### config.mk
export PLATFORM = asap7
export DESIGN_NAME = mem_access
export DESIGN_NICKNAME = d
export VERILOG_FILES = /design/src/rtl/mem_access.sv
export SDC_FILE = /design/constraint.sdc
export NUM_CORES = 1
export LEC_CHECK = 0
export BUFFER_PORTS_ARGS = -buffer_cell BUFx2_ASAP7_75t_R
export CORE_MARGIN = 1
export CORE_UTILIZATION = 48
export CORNER = TC
export DETAILED_ROUTE_END_ITERATION = 8
export PLACE_DENSITY = 0.78
export SLEW_MARGIN = 20
export SYNTH_ARGS = -nofsm -noshare
export SYNTH_HDL_FRONTEND = slang
export SYNTH_SLANG_ARGS = --single-unit
### constraint.sdc
# times in ps, capacitances in fF
create_clock -name clk_50MHz -period 285 [get_ports clk_50MHz]
set_input_delay 14.25 -clock clk_50MHz [delete_from_list [all_inputs] [get_ports clk_50MHz]]
set_output_delay 14.25 -clock clk_50MHz [all_outputs]
set_load 10 [all_outputs]
### src/rtl/mem_access.sv
// mem_access -- MEM pipeline stage with an external asynchronous SRAM port.
//
// A non-RAM instruction passes straight through to the MEM/WB registers with
// one cycle of latency. A RAM instruction is latched on the request cycle.
// The stage then runs a short strobe sequence on the SRAM pins and stalls
// the front of the pipeline while it does so:
//   read : IDLE(req) -> SETUP -> STROBE -> IDLE   (stall for 2 cycles)
//   write: IDLE(req) -> SETUP -> STROBE -> HOLD -> IDLE   (stall for 3 cycles)
//
// Ports
//   clk_50MHz, rst          system clock, asynchronous active-high reset
//   n_em_*                  EXE/MEM inputs (RAM enable/op, ALU result = address,
//                           store data, write-back enable and register address)
//   mem_PAUSE               combinational stall for IF/ID/EXE
//   mw_REG_op/WB_ADDR/WB_DATA  registered MEM/WB outputs
//   ram_addr, ram_wdata, ram_rdata  SRAM address and data
//   ram_data_oe             enable for the SRAM data-bus driver
//   ram_ce_n/oe_n/we_n      active-low SRAM strobes
module mem_access #(
   parameter int DATA_W    = 16,
   parameter int WB_ADDR_W = 4
) (
   input  logic                 clk_50MHz,
   input  logic                 rst,
   input  logic                 n_em_RAM_en,
   input  logic                 n_em_RAM_op,
   input  logic [DATA_W-1:0]    n_em_ALU_RES,
   input  logic [DATA_W-1:0]    n_em_WDATA,
   input  logic                 n_em_REG_op,
   input  logic [WB_ADDR_W-1:0] n_em_WB_ADDR,
   output logic                 mem_PAUSE,
   output logic                 mw_REG_op,
   output logic [WB_ADDR_W-1:0] mw_WB_ADDR,
   output logic [DATA_W-1:0]    mw_WB_DATA,
   output logic [DATA_W-1:0]    ram_addr,
   output logic [DATA_W-1:0]    ram_wdata,
   input  logic [DATA_W-1:0]    ram_rdata,
   output logic                 ram_data_oe,
   output logic                 ram_ce_n,
   output logic                 ram_oe_n,
   output logic                 ram_we_n
);

   typedef enum logic [1:0] {
      IDLE   = 2'd0,
      SETUP  = 2'd1,
      STROBE = 2'd2,
      HOLD   = 2'd3
   } state_t;

   state_t                r_state;
   state_t                w_next;

   // Copies of the request, taken in IDLE and used for the whole access so
   // that the upstream stages may change their outputs freely meanwhile.
   logic [DATA_W-1:0]     r_addr;
   logic [DATA_W-1:0]     r_wdata;
   logic                  r_op;
   logic                  r_reg_op;
   logic [WB_ADDR_W-1:0]  r_wb_addr;

   logic                  r_mw_reg_op;
   logic [WB_ADDR_W-1:0]  r_mw_wb_addr;
   logic [DATA_W-1:0]     r_mw_wb_data;

   logic                  w_pause;
   logic                  w_data_oe;
   logic                  w_ce_n;
   logic                  w_oe_n;
   logic                  w_we_n;

   // Next-state logic
   always_comb begin
      w_next = r_state;
      case (r_state)
         IDLE:    if (n_em_RAM_en) w_next = SETUP;
         SETUP:   w_next = STROBE;
         STROBE:  w_next = r_op ? HOLD : IDLE;
         HOLD:    w_next = IDLE;
         default: w_next = IDLE;
      endcase
   end

   // Strobes decode from the state register alone, so an asynchronous reset
   // (which forces IDLE) releases every strobe at once.
   always_comb begin
      w_pause   = 1'b0;
      w_data_oe = 1'b0;
      w_ce_n    = 1'b1;
      w_oe_n    = 1'b1;
      w_we_n    = 1'b1;
      case (r_state)
         IDLE: begin
            // Stall in the request cycle itself; masked during reset.
            w_pause = n_em_RAM_en & ~rst;
         end
         SETUP: begin
            w_pause = 1'b1;
            w_ce_n  = 1'b0;
            if (r_op) w_data_oe = 1'b1;
            else      w_oe_n    = 1'b0;
         end
         STROBE: begin
            w_ce_n = 1'b0;
            if (r_op) begin
               w_we_n    = 1'b0;
               w_data_oe = 1'b1;
               w_pause   = 1'b1;
            end else begin
               // Read data is captured at the edge that leaves this state,
               // so upstream may already advance here.
               w_oe_n = 1'b0;
            end
         end
         HOLD: begin
            // The write-enable rises while address and data stay driven,
            // which gives the SRAM its data hold time.
            w_ce_n    = 1'b0;
            w_data_oe = 1'b1;
         end
         default: ;
      endcase
   end

   always_ff @(posedge clk_50MHz or posedge rst) begin
      if (rst) begin
         r_state      <= IDLE;
         r_addr       <= '0;
         r_wdata      <= '0;
         r_op         <= 1'b0;
         r_reg_op     <= 1'b0;
         r_wb_addr    <= '0;
         r_mw_reg_op  <= 1'b0;
         r_mw_wb_addr <= '0;
         r_mw_wb_data <= '0;
      end else begin
         r_state     <= w_next;
         // Default is a bubble: nothing writes back unless an instruction
         // completes at this edge. The write-back address and data hold.
         r_mw_reg_op <= 1'b0;
         case (r_state)
            IDLE: begin
               if (n_em_RAM_en) begin
                  r_addr    <= n_em_ALU_RES;
                  r_wdata   <= n_em_WDATA;
                  r_op      <= n_em_RAM_op;
                  r_reg_op  <= n_em_REG_op;
                  r_wb_addr <= n_em_WB_ADDR;
               end else begin
                  r_mw_reg_op  <= n_em_REG_op;
                  r_mw_wb_addr <= n_em_WB_ADDR;
                  r_mw_wb_data <= n_em_ALU_RES;
               end
            end
            STROBE: begin
               if (!r_op) begin
                  r_mw_reg_op  <= r_reg_op;
                  r_mw_wb_addr <= r_wb_addr;
                  r_mw_wb_data <= ram_rdata;
               end
            end
            default: ;
         endcase
      end
   end

   assign mem_PAUSE   = w_pause;
   assign mw_REG_op   = r_mw_reg_op;
   assign mw_WB_ADDR  = r_mw_wb_addr;
   assign mw_WB_DATA  = r_mw_wb_data;
   assign ram_addr    = r_addr;
   assign ram_wdata   = r_wdata;
   assign ram_data_oe = w_data_oe;
   assign ram_ce_n    = w_ce_n;
   assign ram_oe_n    = w_oe_n;
   assign ram_we_n    = w_we_n;

endmodule

### asap7_excerpts/config.mk
# Some lines of asap7/config.mk
# A value set with ?= is a default, which the design's own settings replace.
export DONT_USE_CELLS          = *x1p*_ASAP7* *xp*_ASAP7*
export DONT_USE_CELLS          += SDF* ICG*
export MIN_ROUTING_LAYER       ?= M2
export MIN_CLK_ROUTING_LAYER   ?= M4
export MAX_ROUTING_LAYER       ?= M7
### asap7_excerpts/tech.lef
# Some lines of asap7/lef/asap7_tech_1x_201209.lef
LAYER M1
  TYPE ROUTING ;
  DIRECTION VERTICAL ;
  PITCH 0.036 ;
  WIDTH 0.018 ;
END M1
LAYER M2
  TYPE ROUTING ;
  DIRECTION HORIZONTAL ;
  WIDTH 0.018 ;
  PITCH 0.045 0.036 ;
END M2
LAYER M3
  TYPE ROUTING ;
  DIRECTION VERTICAL ;
  PITCH 0.036 ;
  WIDTH 0.018 ;
END M3
LAYER M4
  TYPE ROUTING ;
  DIRECTION HORIZONTAL ;
  PITCH 0.048 ;
  WIDTH 0.024 ;
END M4
LAYER M5
  TYPE ROUTING ;
  DIRECTION VERTICAL ;
  PITCH 0.048 ;
  WIDTH 0.024 ;
END M5
LAYER M6
  TYPE ROUTING ;
  DIRECTION HORIZONTAL ;
  PITCH 0.064 ;
  WIDTH 0.032 ;
END M6
LAYER M7
  TYPE ROUTING ;
  DIRECTION VERTICAL ;
  PITCH 0.064 ;
  WIDTH 0.032 ;
  TYPE ROUTING ;
  DIRECTION VERTICAL ;
END M7
# Some lines of asap7/lef/asap7sc7p5t_28_R_1x_220121a.lef
SITE asap7sc7p5t
  CLASS CORE ;
  SIZE 0.054 BY 0.270 ;
END asap7sc7p5t
### asap7_excerpts/setRC.tcl
# Some lines of asap7/setRC.tcl
# Resistance in kohm and capacitance in fF, per um of wire. Final timing uses extracted values instead.
set_layer_rc -layer M2 -resistance 4.62311E-02 -capacitance 1.84542E-01
set_layer_rc -layer M3 -resistance 3.63251E-02 -capacitance 1.53955E-01
set_layer_rc -layer M4 -resistance 2.03083E-02 -capacitance 1.89434E-01
set_layer_rc -layer M5 -resistance 1.93005E-02 -capacitance 1.71593E-01
set_layer_rc -layer M6 -resistance 1.18619E-02 -capacitance 1.76146E-01
set_layer_rc -layer M7 -resistance 1.25311E-02 -capacitance 1.47030E-01
set_wire_rc -signal -resistance 3.23151E-02 -capacitance 1.73323E-01
set_wire_rc -clock -resistance 5.13971E-02 -capacitance 1.44549E-01
### asap7_excerpts/cells.lib
/* Parts of the Liberty data used for synthesis and timing (excerpt, values as in the source). It
   holds, for a selection of cell families, the type with the most total area after synthesis of the
   first run. It also covers part of the worst setup path after layout of the first run. Some of
   that path's arcs have their delay table, with only the index points near the path's slews and
   loads. Where several tables fit an arc's edges, the slowest sets its delay; tables that set no
   delay on this path are left out. The other tables are samples, cut to their first index points.
   Units and nominal conditions, the same in each file, are given once. Everything else is left out.
   */
/* asap7/lib/NLDM/asap7sc7p5t_AO_RVT_TT_nldm_211120.lib.gz */
library (asap7sc7p5t_AO_RVT_TT_nldm_211120) {
  delay_model : table_lookup;
  capacitive_load_unit (1,ff);
  leakage_power_unit : "1pW";
  time_unit : "1ps";
  voltage_unit : "1V";
  input_threshold_pct_fall : 50;
  input_threshold_pct_rise : 50;
  nom_temperature : 25;
  nom_voltage : 0.7;
  output_threshold_pct_fall : 50;
  output_threshold_pct_rise : 50;
  slew_lower_threshold_pct_fall : 10;
  slew_lower_threshold_pct_rise : 10;
  slew_upper_threshold_pct_fall : 90;
  slew_upper_threshold_pct_rise : 90;
  operating_conditions (PVT_0P7V_25C) {
    process : 1;
    temperature : 25;
    voltage : 0.7;
  }
  lu_table_template (delay_template_7x7_x1) {
    variable_1 : input_net_transition;
    variable_2 : total_output_net_capacitance;
  }
  cell (AO31x2_ASAP7_75t_R) {
    area : 0.23328;
    leakage_power () {
      value : 216.797;
    }
    pin (Y) {
      direction : output;
      function : "(A1 * A2 * A3) + (B)";
      timing () {
        related_pin : "A2";
        timing_sense : positive_unate;
        timing_type : combinational;
        cell_rise (delay_template_7x7_x1) {
          index_1 ("40, 80, 160, 320");
          index_2 ("1.44, 2.88");
          values ( \
            "28.5188, 32.259", \
            "34.3577, 38.1391", \
            "42.4272, 46.3535", \
            "53.3333, 57.626" \
          );
        }
      }
    }
    pin (A1) {
      direction : input;
      capacitance : 1.10756;
    }
    pin (A2) {
      direction : input;
      capacitance : 1.03094;
    }
    pin (A3) {
      direction : input;
      capacitance : 1.02065;
    }
    pin (B) {
      direction : input;
      capacitance : 0.911775;
    }
  }
}
/* asap7/lib/NLDM/asap7sc7p5t_INVBUF_RVT_TT_nldm_220122.lib.gz */
library (asap7sc7p5t_INVBUF_RVT_TT_nldm_211120) {
  lu_table_template (delay_template_7x7_x1) {
    variable_1 : input_net_transition;
    variable_2 : total_output_net_capacitance;
  }
  cell (BUFx3_ASAP7_75t_R) {
    area : 0.08748;
    pin (Y) {
      direction : output;
      function : "A";
      timing () {
        related_pin : "A";
        timing_sense : positive_unate;
        timing_type : combinational;
        cell_rise (delay_template_7x7_x1) {
          index_1 ("5, 10, 20, 40");
          index_2 ("1.44, 2.88, 5.76, 11.52, 23.04, 46.08, 92.16");
          values ( \
            "15.3359, 17.743, 21.9643, 29.8402, 45.2127, 75.7325, 136.685", \
            "17.108, 19.5031, 23.7218, 31.6066, 46.9681, 77.5072, 138.462", \
            "20.3993, 22.7706, 26.961, 34.7612, 50.1283, 80.6707, 141.619", \
            "25.6271, 28.069, 32.3295, 40.228, 55.5787, 85.9752, 146.954" \
          );
        }
      }
    }
    pin (A) {
      direction : input;
      capacitance : 0.62959;
    }
  }
  cell (INVx1_ASAP7_75t_R) {
    area : 0.04374;
    leakage_power () {
      value : 51.1588;
    }
    pin (Y) {
      direction : output;
      function : "!A";
    }
    pin (A) {
      direction : input;
      capacitance : 0.619928;
    }
  }
}
/* asap7/lib/NLDM/asap7sc7p5t_OA_RVT_TT_nldm_211120.lib.gz */
library (asap7sc7p5t_OA_RVT_TT_nldm_211120) {
  lu_table_template (delay_template_7x7_x1) {
    variable_1 : input_net_transition;
    variable_2 : total_output_net_capacitance;
  }
  power_lut_template (power_template_7x7_x1) {
    variable_1 : input_transition_time;
    variable_2 : total_output_net_capacitance;
  }
  cell (OA21x2_ASAP7_75t_R) {
    area : 0.10206;
    leakage_power () {
      value : 177.822;
    }
    pin (Y) {
      direction : output;
      function : "(A1 * B) + (A2 * B)";
      internal_power () {
        related_pin : "B";
        when : "(!A1 * A2)";
        rise_power (power_template_7x7_x1) {
          index_1 ("5, 10, 20");
          index_2 ("1.44, 2.88");
          values ( \
            "0.171632, 0.179926", \
            "0.167973, 0.176017", \
            "0.163838, 0.167562" \
          );
        }
      }
    }
    pin (A1) {
      direction : input;
      capacitance : 0.554684;
    }
    pin (A2) {
      direction : input;
      capacitance : 0.584891;
    }
    pin (B) {
      direction : input;
      capacitance : 0.572654;
    }
  }
  cell (OA31x2_ASAP7_75t_R) {
    area : 0.2187;
    pin (Y) {
      direction : output;
      function : "(A1 * B1) + (A2 * B1) + (A3 * B1)";
      timing () {
        related_pin : "B1";
        timing_sense : positive_unate;
        timing_type : combinational;
        when : "(A1 * !A2 * !A3)";
        cell_rise (delay_template_7x7_x1) {
          index_1 ("10, 20");
          index_2 ("1.44, 2.88");
          values ( \
            "29.2704, 33.29", \
            "31.6388, 35.6605" \
          );
        }
      }
    }
    pin (A1) {
      direction : input;
      capacitance : 0.881756;
    }
    pin (A2) {
      direction : input;
      capacitance : 0.886317;
    }
    pin (A3) {
      direction : input;
      capacitance : 1.06364;
    }
    pin (B1) {
      direction : input;
      capacitance : 0.5018;
    }
  }
}
/* asap7/lib/NLDM/asap7sc7p5t_SEQ_RVT_TT_nldm_220123.lib */
library (asap7sc7p5t_SEQ_RVT_TT_nldm_220123) {
  lu_table_template (delay_template_7x7) {
    variable_1 : input_net_transition;
    variable_2 : total_output_net_capacitance;
  }
  power_lut_template (passive_power_template_7x1) {
    variable_1 : input_transition_time;
  }
  cell (DFFASRHQNx1_ASAP7_75t_R) {
    area : 0.37908;
    leakage_power () {
      value : 288.555;
    }
    pin (QN) {
      direction : output;
      function : "IQN";
      timing () {
        related_pin : "CLK";
        timing_sense : non_unate;
        timing_type : rising_edge;
        cell_rise (delay_template_7x7) {
          index_1 ("20, 40, 80");
          index_2 ("1.44, 2.88");
          values ( \
            "61.5683, 70.0939", \
            "67.1315, 75.668", \
            "75.034, 83.5705" \
          );
        }
      }
    }
    pin (CLK) {
      direction : input;
      capacitance : 0.462899;
      internal_power () {
        when : "(!D * !RESETN * !SETN * !QN)";
        rise_power (passive_power_template_7x1) {
          index_1 ("5, 10");
          values ( \
            "0.267014, 0.264108" \
          );
        }
      }
    }
    pin (D) {
      direction : input;
      capacitance : 0.561679;
    }
    pin (RESETN) {
      direction : input;
      capacitance : 0.73979;
    }
    pin (SETN) {
      direction : input;
      capacitance : 1.07945;
    }
    ff (IQN,IQNN) {
      clear : "!SETN";
      clocked_on : "CLK";
      next_state : "!D";
      preset : "!RESETN";
    }
  }
}
/* asap7/lib/NLDM/asap7sc7p5t_SIMPLE_RVT_TT_nldm_211120.lib.gz */
library (asap7sc7p5t_SIMPLE_RVT_TT_nldm_211120) {
  lu_table_template (delay_template_7x7_x1) {
    variable_1 : input_net_transition;
    variable_2 : total_output_net_capacitance;
  }
  cell (OR2x2_ASAP7_75t_R) {
    area : 0.08748;
    leakage_power () {
      value : 150.186;
    }
    pin (Y) {
      direction : output;
      function : "(A) + (B)";
      timing () {
        related_pin : "B";
        timing_sense : positive_unate;
        timing_type : combinational;
        cell_rise (delay_template_7x7_x1) {
          index_1 ("10, 20");
          index_2 ("2.88, 5.76");
          values ( \
            "23.0386, 29.118", \
            "26.2979, 32.3602" \
          );
        }
      }
    }
    pin (A) {
      direction : input;
      capacitance : 0.506717;
    }
    pin (B) {
      direction : input;
      capacitance : 0.520764;
    }
  }
}
== Word level (Yosys, flattened, before mapping) ==
Index checks and enable logic that the tools add are counted.

* Output and inout port bits: 58
* Bits of input ports: 57
* Word-level logic and storage cells: 42
* Register bits after elaboration: 61

* Reduce and logical (&&, ||, !) cells: 6
* Bitwise operators: 2
* Mux-type cells: 19
* Eq/ne operators: 6

{| class="wikitable"
|+ Operators with widths
! operator !! count
|-
| $mux W16 || 2
|-
| $pmux W16 S2 || 1
|-
| $mux W4 || 2
|-
| $pmux W2 S4 || 1
|-
| $pmux W4 S2 || 1
|-
| $mux W1 || 7
|-
| $ne A2 B2 Y1 const B || 3
|-
| $eq A2 B2 Y1 const B || 2
|-
| $mux W2 || 2
|-
| $pmux W1 S2 || 2
|-
| $pmux W1 S3 || 1
|-
| $reduce_and A3 Y1 || 1
|-
| $reduce_or A3 Y1 || 1
|-
| $eq A2 B1 Y1 const B || 1
|-
| $logic_not A2 Y1 || 1
|-
| $reduce_and A2 Y1 || 1
|-
| $reduce_bool A2 Y1 || 1
|-
| $reduce_or A2 Y1 || 1
|-
| $and A1 B1 Y1 || 1
|-
| $not A1 Y1 || 1
|}

== Depth between registers and ports, before layout ==
Gate-level depths: netlist of the first run.

* Word-level depth: 3
* Mapped depth: 5
* Gate-level depth less buffers: 3

== Least setup slack after synthesis of the first run ==
OpenSTA, ideal clock, no wires.

* Kind: input -> output
* Start: in rst
* End: out mem_PAUSE
* Arrival time: 311.7 ps
* Data required time: 270.8 ps
* Setup slack: -41.0 ps
* Path buffers: 0
* Cell stages on the path: 2
* Path through: INVx1 -> AO221x1

* Cells in the longest elaborated chain, start to end: 3

{| class="wikitable"
|+ RTL lines
! what !! RTL line !! RTL
|-
| start: declaration || 24 || <nowiki>input logic rst,</nowiki>
|-
| $not A1 Y1 || 95 || <nowiki>w_pause = n_em_RAM_en & ~rst;</nowiki>
|-
| $and A1 B1 Y1 || 95 ||
|-
| $pmux W1 S3 || 92 || <nowiki>case (r_state)</nowiki>
|-
| end: declaration || 31 || <nowiki>output logic mem_PAUSE,</nowiki>
|}

Every way passes these cells.

== Worst setup path after layout of the first run ==
* Start: reg r_state[1]
* End: reg r_mw_wb_data[12], in the netlist mw_WB_DATA[12]

* Cells in the longest elaborated chain, start to end: 3
* Elaborated cells between the ends (all ways): 7
* Those cells by class: 3 x eq/ne; 1 x mux; 3 x reduce/logical

{| class="wikitable"
|+ RTL lines
! what !! RTL line !! RTL
|-
| start: declaration || 51 || <nowiki>state_t r_state;</nowiki>
|-
| start signal: assignment || 137 || <nowiki>r_state <= w_next;</nowiki>
|-
| $eq A2 B2 Y1 / $logic_not A2 Y1 (equally long branches) || 141 || <nowiki>case (r_state)</nowiki>
|-
| $ne A2 B2 Y1 (no source line) / $reduce_bool A2 Y1 (equally long branches) || n/a ||
|-
| $reduce_and A3 Y1 (no source line) || n/a ||
|-
| end signal: assignment || 152 || <nowiki>r_mw_wb_data <= n_em_ALU_RES;</nowiki>
|-
| end signal: assignment || 159 || <nowiki>r_mw_wb_data <= ram_rdata;</nowiki>
|-
| end: declaration || 64 || <nowiki>logic [DATA_W-1:0] r_mw_wb_data;</nowiki>
|}

Parallel ways exist; a longest one is shown, timed or not.
A chain may end at the register's enable or synchronous reset.

== Cells and area after synthesis of the first run, for the excerpt's cell types ==
{| class="wikitable"
|+ Instances and area
! cell type !! count !! total area (um^2)
|-
| DFFASRHQNx1 || 61 || 23.124
|-
| OA21x2 || 58 || 5.919
|-
| AO31x2 || 20 || 4.666
|-
| OA31x2 || 20 || 4.374
|-
| OR2x2 || 39 || 3.412
|-
| INVx1 || 63 || 2.756
|-
| BUFx3 || 8 || 0.700
|-
| other types (16) || 55 || 5.497
|-
| total || 324 || 50.447
|}

== Cell delays on the worst setup path of the routed design of the first run ==
With extracted wires. A load is pins plus wire; the timer also models wire resistance, so a delay can differ from the table's value at that load.

* Kind: register -> register
* Clock arrival at the launching flip-flop: 58.9 ps

{| class="wikitable"
|+ Arcs
! cell type !! timing arc !! edges !! input wire delay (ps) !! input slew (ps) !! load capacitance (fF) !! arc delay (ps) !! arrival at the output (ps)
|-
| DFFASRHQNx1 || CLK->QN || rise->rise || 0.0 || 26.6 || 1.62 || 64.4 || 123.3
|-
| BUFx3 || A->Y || rise->rise || 0.1 || 28.0 || 2.59 || 24.3 || 147.7
|-
| BUFx3 || A->Y || rise->rise || 0.2 || 12.5 || 1.86 || 18.6 || 166.5
|-
| OR2x2 || B->Y || rise->rise || 0.1 || 10.0 || 3.36 || 24.0 || 190.6
|-
| BUFx3 || A->Y || rise->rise || 0.2 || 20.0 || 24.05 || 49.2 || 239.9
|-
| AO31x2 || A2->Y || rise->rise || 5.9 || 81.5 || 0.79 || 32.8 || 278.6
|-
| OA31x2 || B1->Y || rise->rise || 0.1 || 10.7 || 0.57 || 27.0 || 305.7
|-
| BUFx2 || A->Y || rise->rise || 0.0 || 10.1 || 0.66 || 17.2 || 322.9
|}

* Arrival time: 323.0 ps
* Data required time: 330.2 ps
* Setup slack: 7.2 ps

==> results of run 1 <==
[timing repair]
| action | CTS | global route |
|---|---|---|
| pin swaps | 0 | 1 |
| gates resized for setup | 1 | 1 |
| hold buffers | 63 | 7 |
| setup buffers | 5 | 7 |
| setup endpoints to repair | 4 | 1 |
| hold endpoints to repair | 59 | 7 |
[cells in the mapped netlist, types with 2 or more instances]
| cell | count | area, µm² |
|---|---|---|
| OR3x1 | 2 | 0.175 |
| AND3x1 | 21 | 1.84 |
| OA31x2 | 20 | 4.37 |
| OA21x2 | 58 | 5.92 |
| NAND3x2 | 2 | 0.583 |
| BUFx6f | 4 | 0.583 |
| NAND2x1 | 2 | 0.175 |
| BUFx4f | 2 | 0.233 |
| INVx2 | 2 | 0.117 |
| INVx1 | 63 | 2.76 |
| BUFx3 | 8 | 0.700 |
| DFFASRHQNx1 | 61 | 23.1 |
| OR2x2 | 39 | 3.41 |
| BUFx2 | 12 | 0.875 |
| AO31x2 | 20 | 4.67 |
[through the flow]
step	total power, mW	std cells	area (µm²)
finish	2.04	657	70.5
global route	2.10	657	70.5
CTS	2.02	643	69.4
detailed placement	1.81	561	62.8
global placement	1.79	561	62.8
floorplan	1.60	384	53.1
[flip-flops by register name, summed over array words and instances, names as in the netlist]
| signal | cells |
|---|---|
| r_state | 2 |
| mw_REG_op | 1 |
| ram_wdata | 16 |
| r_op | 1 |
| mw_WB_DATA | 16 |
| ram_addr | 16 |
| r_reg_op | 1 |
| r_wb_addr | 4 |
| mw_WB_ADDR | 4 |
[power groups by stage]
| stage | registers (mW) | logic [mW] | clock network (mW) |
|---|---|---|---|
| finish | 0.489 | 1.38 | 0.172 |
| global route | 0.495 | 1.42 | 0.181 |
| floorplan | 0.498 | 1.10 | 0 |
| global placement | 0.505 | 1.29 | 0 |
| CTS | 0.490 | 1.36 | 0.173 |
| detailed placement | 0.507 | 1.30 | 0 |
[final cells by class]
class | count | area, µm² | area share
clock buffer | 14 | 1.49 | 0.0211
inverter | 65 | 2.90 | 0.0412
multi-input combinational | 171 | 22.0 | 0.312
sequential | 61 | 23.1 | 0.328
tap | 74 | 2.16 | 0.0306
tie | 61 | 2.67 | 0.0378
timing repair buffer | 211 | 16.1 | 0.229
[routing by layer]
metal | track usage | vias to the layer above
M6 | 0 | 0
M2 | 0.192 | 2099
M3 | 0.172 | 260
M1 | - | 1499
M7 | 0 | -
M5 | 0.0290 | 0
M4 | 0.0457 | 56
[path summary, 6_finish.rpt]
check	start	end	slack [ps]
setup / recovery	r_state[1]$_DFFE_PP0P_	mw_WB_DATA[12]$_DFFE_PP0P_	7
hold / removal	ram_rdata[11]	mw_WB_DATA[11]$_DFFE_PP0P_	4
setup reg to reg	r_state[1]$_DFFE_PP0P_	mw_WB_DATA[12]$_DFFE_PP0P_	7
hold reg to reg	r_reg_op$_DFFE_PP0P_	mw_REG_op$_DFF_PP0_	68
max in group asynchronous	rst	mw_WB_DATA[8]$_DFFE_PP0P_	239
min in group asynchronous	rst	mw_WB_DATA[15]$_DFFE_PP0P_	8
[worst max-delay path: cells and delay by family, from the launching register on]
kind | cells | cell delay, ps
and+or+nand+nor | 1 | 24
DFF | 1 | 64
AOI/OAI and AO/OA | 2 | 60
buffers and inverters | 4 | 109
[logic make-up after synthesis]
logic type | share of synthesized area
XOR/XNOR | 0.00318
other | 0.000867
flip-flops | 0.458
buffers and inverters | 0.104
AO/OA/AOI/OAI | 0.303
AND/OR/NAND/NOR | 0.127
adder cells (fa/ha/maj) | 0.00260
==> results.sh, run 1 <==
export IMPL_area_growth_syn_to_layout_pct=39.7
export IMPL_critical_path_class="reg2reg"
export IMPL_drc=0
export IMPL_grtUsageTotal=0.0890
export IMPL_cp_slowest_stage_delay_ps=64
export IMPL_die_x_um=12.3
export IMPL_clk_pin_slew_ps=31
export IMPL_dieHeight_um=12.3
export IMPL_hold_path_class="in2reg"
export IMPL_fin_crit_ps=278
export IMPL_finalSetupViolations=0
export IMPL_final_cell_mix="BUFx2, INVx1, DFFASRHQNx1, TIEHIx1, OA21x2"
export IMPL_first_pass_iters=4
export IMPL_cp_arrival_ps=323
export IMPL_grt_max_degree=62
export IMPL_n_antenna_cell=0
export IMPL_gr_total_overflow=0
export IMPL_fillers=496
export IMPL_dp_hpwl_um=778
export IMPL_slowest_stage="DFFASRHQNx1"
export IMPL_rsz0062_at_grt="no"
export IMPL_tightest_slew_ps=172
export IMPL_fin_nets=637
export IMPL_worstPathCellList="BUFx3, BUFx3, OR2x2, BUFx3, AO31x2, OA31x2, BUFx2"
export IMPL_fin_crit_sh=0.975
export IMPL_syn_cell_area_um2=50.4
export IMPL_fmax_mhz=3600
export IMPL_ir_drop_mv=10.8
export IMPL_timing_critical_path_required_ps=330
export IMPL_grt_pass1_wl_um=1720
export IMPL_p_switching_mw=0.988
export IMPL_path_max_fanout=20
export IMPL_cp_end_kind="flop"
export IMPL_utilization=0.691
export IMPL_wirelength_m2_um=399
export IMPL_vias=3914
export IMPL_finalMaxSlewViolations=0
export IMPL_status="finished clean"
export IMPL_post_drt_wl_per_cell_um=1.67
export IMPL_p_comb_frac=0.676
export IMPL_rows=37
export IMPL_hold_depth=4
export IMPL_totalNegativeSetupSlack_ps=0
export IMPL_cellLeakagePower_nw=49.9
export IMPL_dieArea_um2=150
export IMPL_critPathLaunchType="flop"
export IMPL_power_per_cell_area_mw_per_mm2=29000
export IMPL_finalClockSkew_ps=5.23
export IMPL_routed_top_layer="M5"
export IMPL_max_slew_margin=0.462
export IMPL_drive_above_1_share=0.636
export IMPL_synth_avg_cell_area_um2=0.156
export IMPL_htree_levels=3
export IMPL_grt_pass1_vias=3759
export IMPL_netlist_instances=324
export IMPL_synth_cell_types=23
export IMPL_layout_cells_most_common="BUFx2"
export IMPL_gp_congestion=0.547
export IMPL_wl_m3_um=511
export IMPL_cts_root_buffer="BUFx2"
export IMPL_pin_count=115
export IMPL_place_ws_ps=13.4
export IMPL_vias_per_cell=5.96
export IMPL_holdWs_ps=3.87
export IMPL_numPortBuffers=114
export IMPL_power_frac_seq=0.240
export IMPL_first_iter_violations=58
export IMPL_hold_violations=0
export IMPL_start_util=0.495
export IMPL_synth_async_reset_ratio=1.00
export IMPL_synth_warnings=1
export IMPL_synthFlopType="DFFASRHQNx1"
export IMPL_ys_ff_latch=61
export IMPL_worstSkewPairLatency_ps=60
export IMPL_setup_ws_ps=7.21
export IMPL_routed_wl_um=1100
export IMPL_dr_wl_m4_um=135
export IMPL_reg2regPathDepth=7
export IMPL_cpMostUsedCell="BUFx3"
export IMPL_ys_seq_area_frac=0.458
export IMPL_cts_sinks=61
export IMPL_drv_cap=0
export IMPL_cts_buffers=9
export IMPL_power_frac_clock=0.084
export IMPL_tritoncts="built"
export IMPL_final_antenna_net_count=0
export IMPL_cts_buffer_depth=2
export IMPL_swShare=0.484
export IMPL_intPower_mw=1.05
export IMPL_core_um2=102
Power figures use the tool's default switching activity.
==> run 2: changes to the inputs <==
--- a/config.mk
+++ b/config.mk
@@ -10,8 +10,8 @@
 export CORE_UTILIZATION = 48
 export CORNER = TC
 export DETAILED_ROUTE_END_ITERATION = 8
-export PLACE_DENSITY = 0.78
-export SLEW_MARGIN = 20
+export PLACE_DENSITY = 0.75
+export SLEW_MARGIN = 15
 export SYNTH_ARGS = -nofsm -noshare
 export SYNTH_HDL_FRONTEND = slang
 export SYNTH_SLANG_ARGS = --single-unit
==> results.sh, run 2 (same netlist as run 1, synthesis figures left out) <==
export IMPL_htree_levels=3
export IMPL_worstSkewPairLatency_ps=60
export IMPL_status="finished with violations"
export IMPL_finalClockSkew_ps=4.85
export IMPL_utilization=0.697
export IMPL_critical_path_class="reg2reg"
export IMPL_cp_end_kind="flop"
export IMPL_dpl_cell_area_um2=62.3
export IMPL_cp_slowest_stage_delay_ps=64
export IMPL_fin_crit_ps=280
export IMPL_finalMaxSlewViolations=0
export IMPL_final_cell_mix="BUFx2, INVx1, DFFASRHQNx1, TIEHIx1, OA21x2"
export IMPL_ir_drop_mv=9.76
export IMPL_numPortBuffers=114
export IMPL_rsz0062_at_grt="yes"
export IMPL_setup_ws_ps=5.24
export IMPL_cts_sinks=61
export IMPL_timing_critical_path_required_ps=327
export IMPL_die_x_um=12.3
export IMPL_grt_pass1_wl_um=1760
export IMPL_gp_congestion=0.547
export IMPL_path_max_fanout=31
export IMPL_dp_hpwl_um=751
export IMPL_hold_violations=2
export IMPL_tightest_slew_ps=192
export IMPL_gr_total_overflow=0
export IMPL_regToRegStartpoint="r_state[0]$_DFFE_PP0P_"
export IMPL_dp_cells=557
export IMPL_r2r_end="mw_WB_DATA[9]$_DFFE_PP0P_"
export IMPL_grt_max_degree=62
export IMPL_clk_pin_slew_ps=33
export IMPL_cellLeakagePower_nw=50.1
export IMPL_r2r_slack_ps=5
export IMPL_vias=3867
export IMPL_max_slew_margin=0.400
export IMPL_dieArea_um2=150
export IMPL_cp_arrival_ps=322
export IMPL_finalSetupViolations=0
export IMPL_reg2regPathDepth=5
export IMPL_fin_area_um2=71.0
export IMPL_stdcell_count=664
export IMPL_layout_cells_most_common="BUFx2"
export IMPL_worstPathCellList="BUFx6f, BUFx3, BUFx6f, NAND3x2, OA31x2"
export IMPL_place_ws_ps=6.77
export IMPL_grtUsageTotal=0.0907
export IMPL_post_drt_wl_per_cell_um=1.68
export IMPL_core_um2=102
export IMPL_violations="negative hold slack"
export IMPL_first_pass_iters=4
export IMPL_cts_root_buffer="BUFx2"
export IMPL_dieHeight_um=12.3
export IMPL_fin_nets=642
export IMPL_drive_above_1_share=0.641
export IMPL_fin_crit_sh=0.982
export IMPL_n_antenna_cell=0
export IMPL_area_growth_syn_to_layout_pct=40.8
export IMPL_routed_wl_um=1120
export IMPL_final_antenna_net_count=0
export IMPL_start_util=0.495
export IMPL_cp_top_family="buffers and inverters"
export IMPL_drv_cap=0
export IMPL_hold_path_class="in2async"
export IMPL_fmax_mhz=3570
export IMPL_cts_buffers=9
export IMPL_pin_count=115
export IMPL_slowest_stage="NAND3x2"
export IMPL_first_iter_violations=65
export IMPL_rows=37
export IMPL_grt_pass1_vias=3872
export IMPL_critPathLaunchType="flop"
export IMPL_power_per_cell_area_mw_per_mm2=28300
export IMPL_holdWs_ps=-0.312
export IMPL_crit_buf_inv=3
export IMPL_cts_buffer_depth=2
export IMPL_cpMostUsedCell="BUFx6f"
export IMPL_drc=0
export IMPL_vias_per_cell=5.82
export IMPL_tritoncts="built"
[run 2: where the power goes]
group	internal, mW	total (mW)	switching, mW	leakage [nW]
combinational	0.478	1.33	0.853	36.5
sequential	0.450	0.489	0.0387	11.4
clock	0.106	0.194	0.0877	2.23
[run 2: final cells by class]
class                           instances  area, µm²
Multi-Input combinational cell        171       22.0
Tap cell                               74       2.16
Inverter                               65       2.90
Tie cell                               61       2.67
Sequential cell                        61       23.1
Timing Repair Buffer                  216       16.4
Fill cell                             464       30.9
Clock inverter                          1     0.0729
Clock buffer                           15       1.72
[run 2: routing by layer]
metal  up-vias  track usage  wire [µm]
M1        1512            -          -
M2        2026        0.182        373
M3         264        0.193        564
M4          65       0.0358        126
M5           0       0.0315         52
M6           0            0          0
M7           -            0          0
[run 2: worst max-delay path by stage]
stage	slack, ps	to	startpoint	cells past startpoint
after floorplan	56	ram_oe_n	r_state[1]$_DFFE_PP0P_	4
after global placement	13	mw_WB_DATA[2]$_DFFE_PP0P_	r_state[1]$_DFFE_PP0P_	3
after detailed placement	7	mw_WB_DATA[10]$_DFFE_PP0P_	r_state[1]$_DFFE_PP0P_	3
after CTS	1	ram_oe_n	r_state[0]$_DFFE_PP0P_	5
after global routing	-0.9	mw_WB_DATA[9]$_DFFE_PP0P_	r_state[0]$_DFFE_PP0P_	5
final	5	mw_WB_DATA[9]$_DFFE_PP0P_	r_state[0]$_DFFE_PP0P_	5
[run 2: worst min-delay path: cells and delay by family]
kind	cells	cell delay [ps]
buffers and inverters	3	93
[run 2: what timing repair did]
action	in CTS	in global routing
pin swaps	0	1
hold buffers	61	27
endpoints found under the setup margin	4	4
hold endpoints to repair	59	27
setup buffers	3	0
gates resized for setup	2	5
[run 2: metrics by stage]
step,total power [mW],TNS (ps)
2_1_floorplan,1.60,0
3_3_place_gp,1.77,0
3_5_place_dp,1.79,0
4_1_cts,2.01,0
5_1_grt,2.07,-1.02
6_report,2.01,0
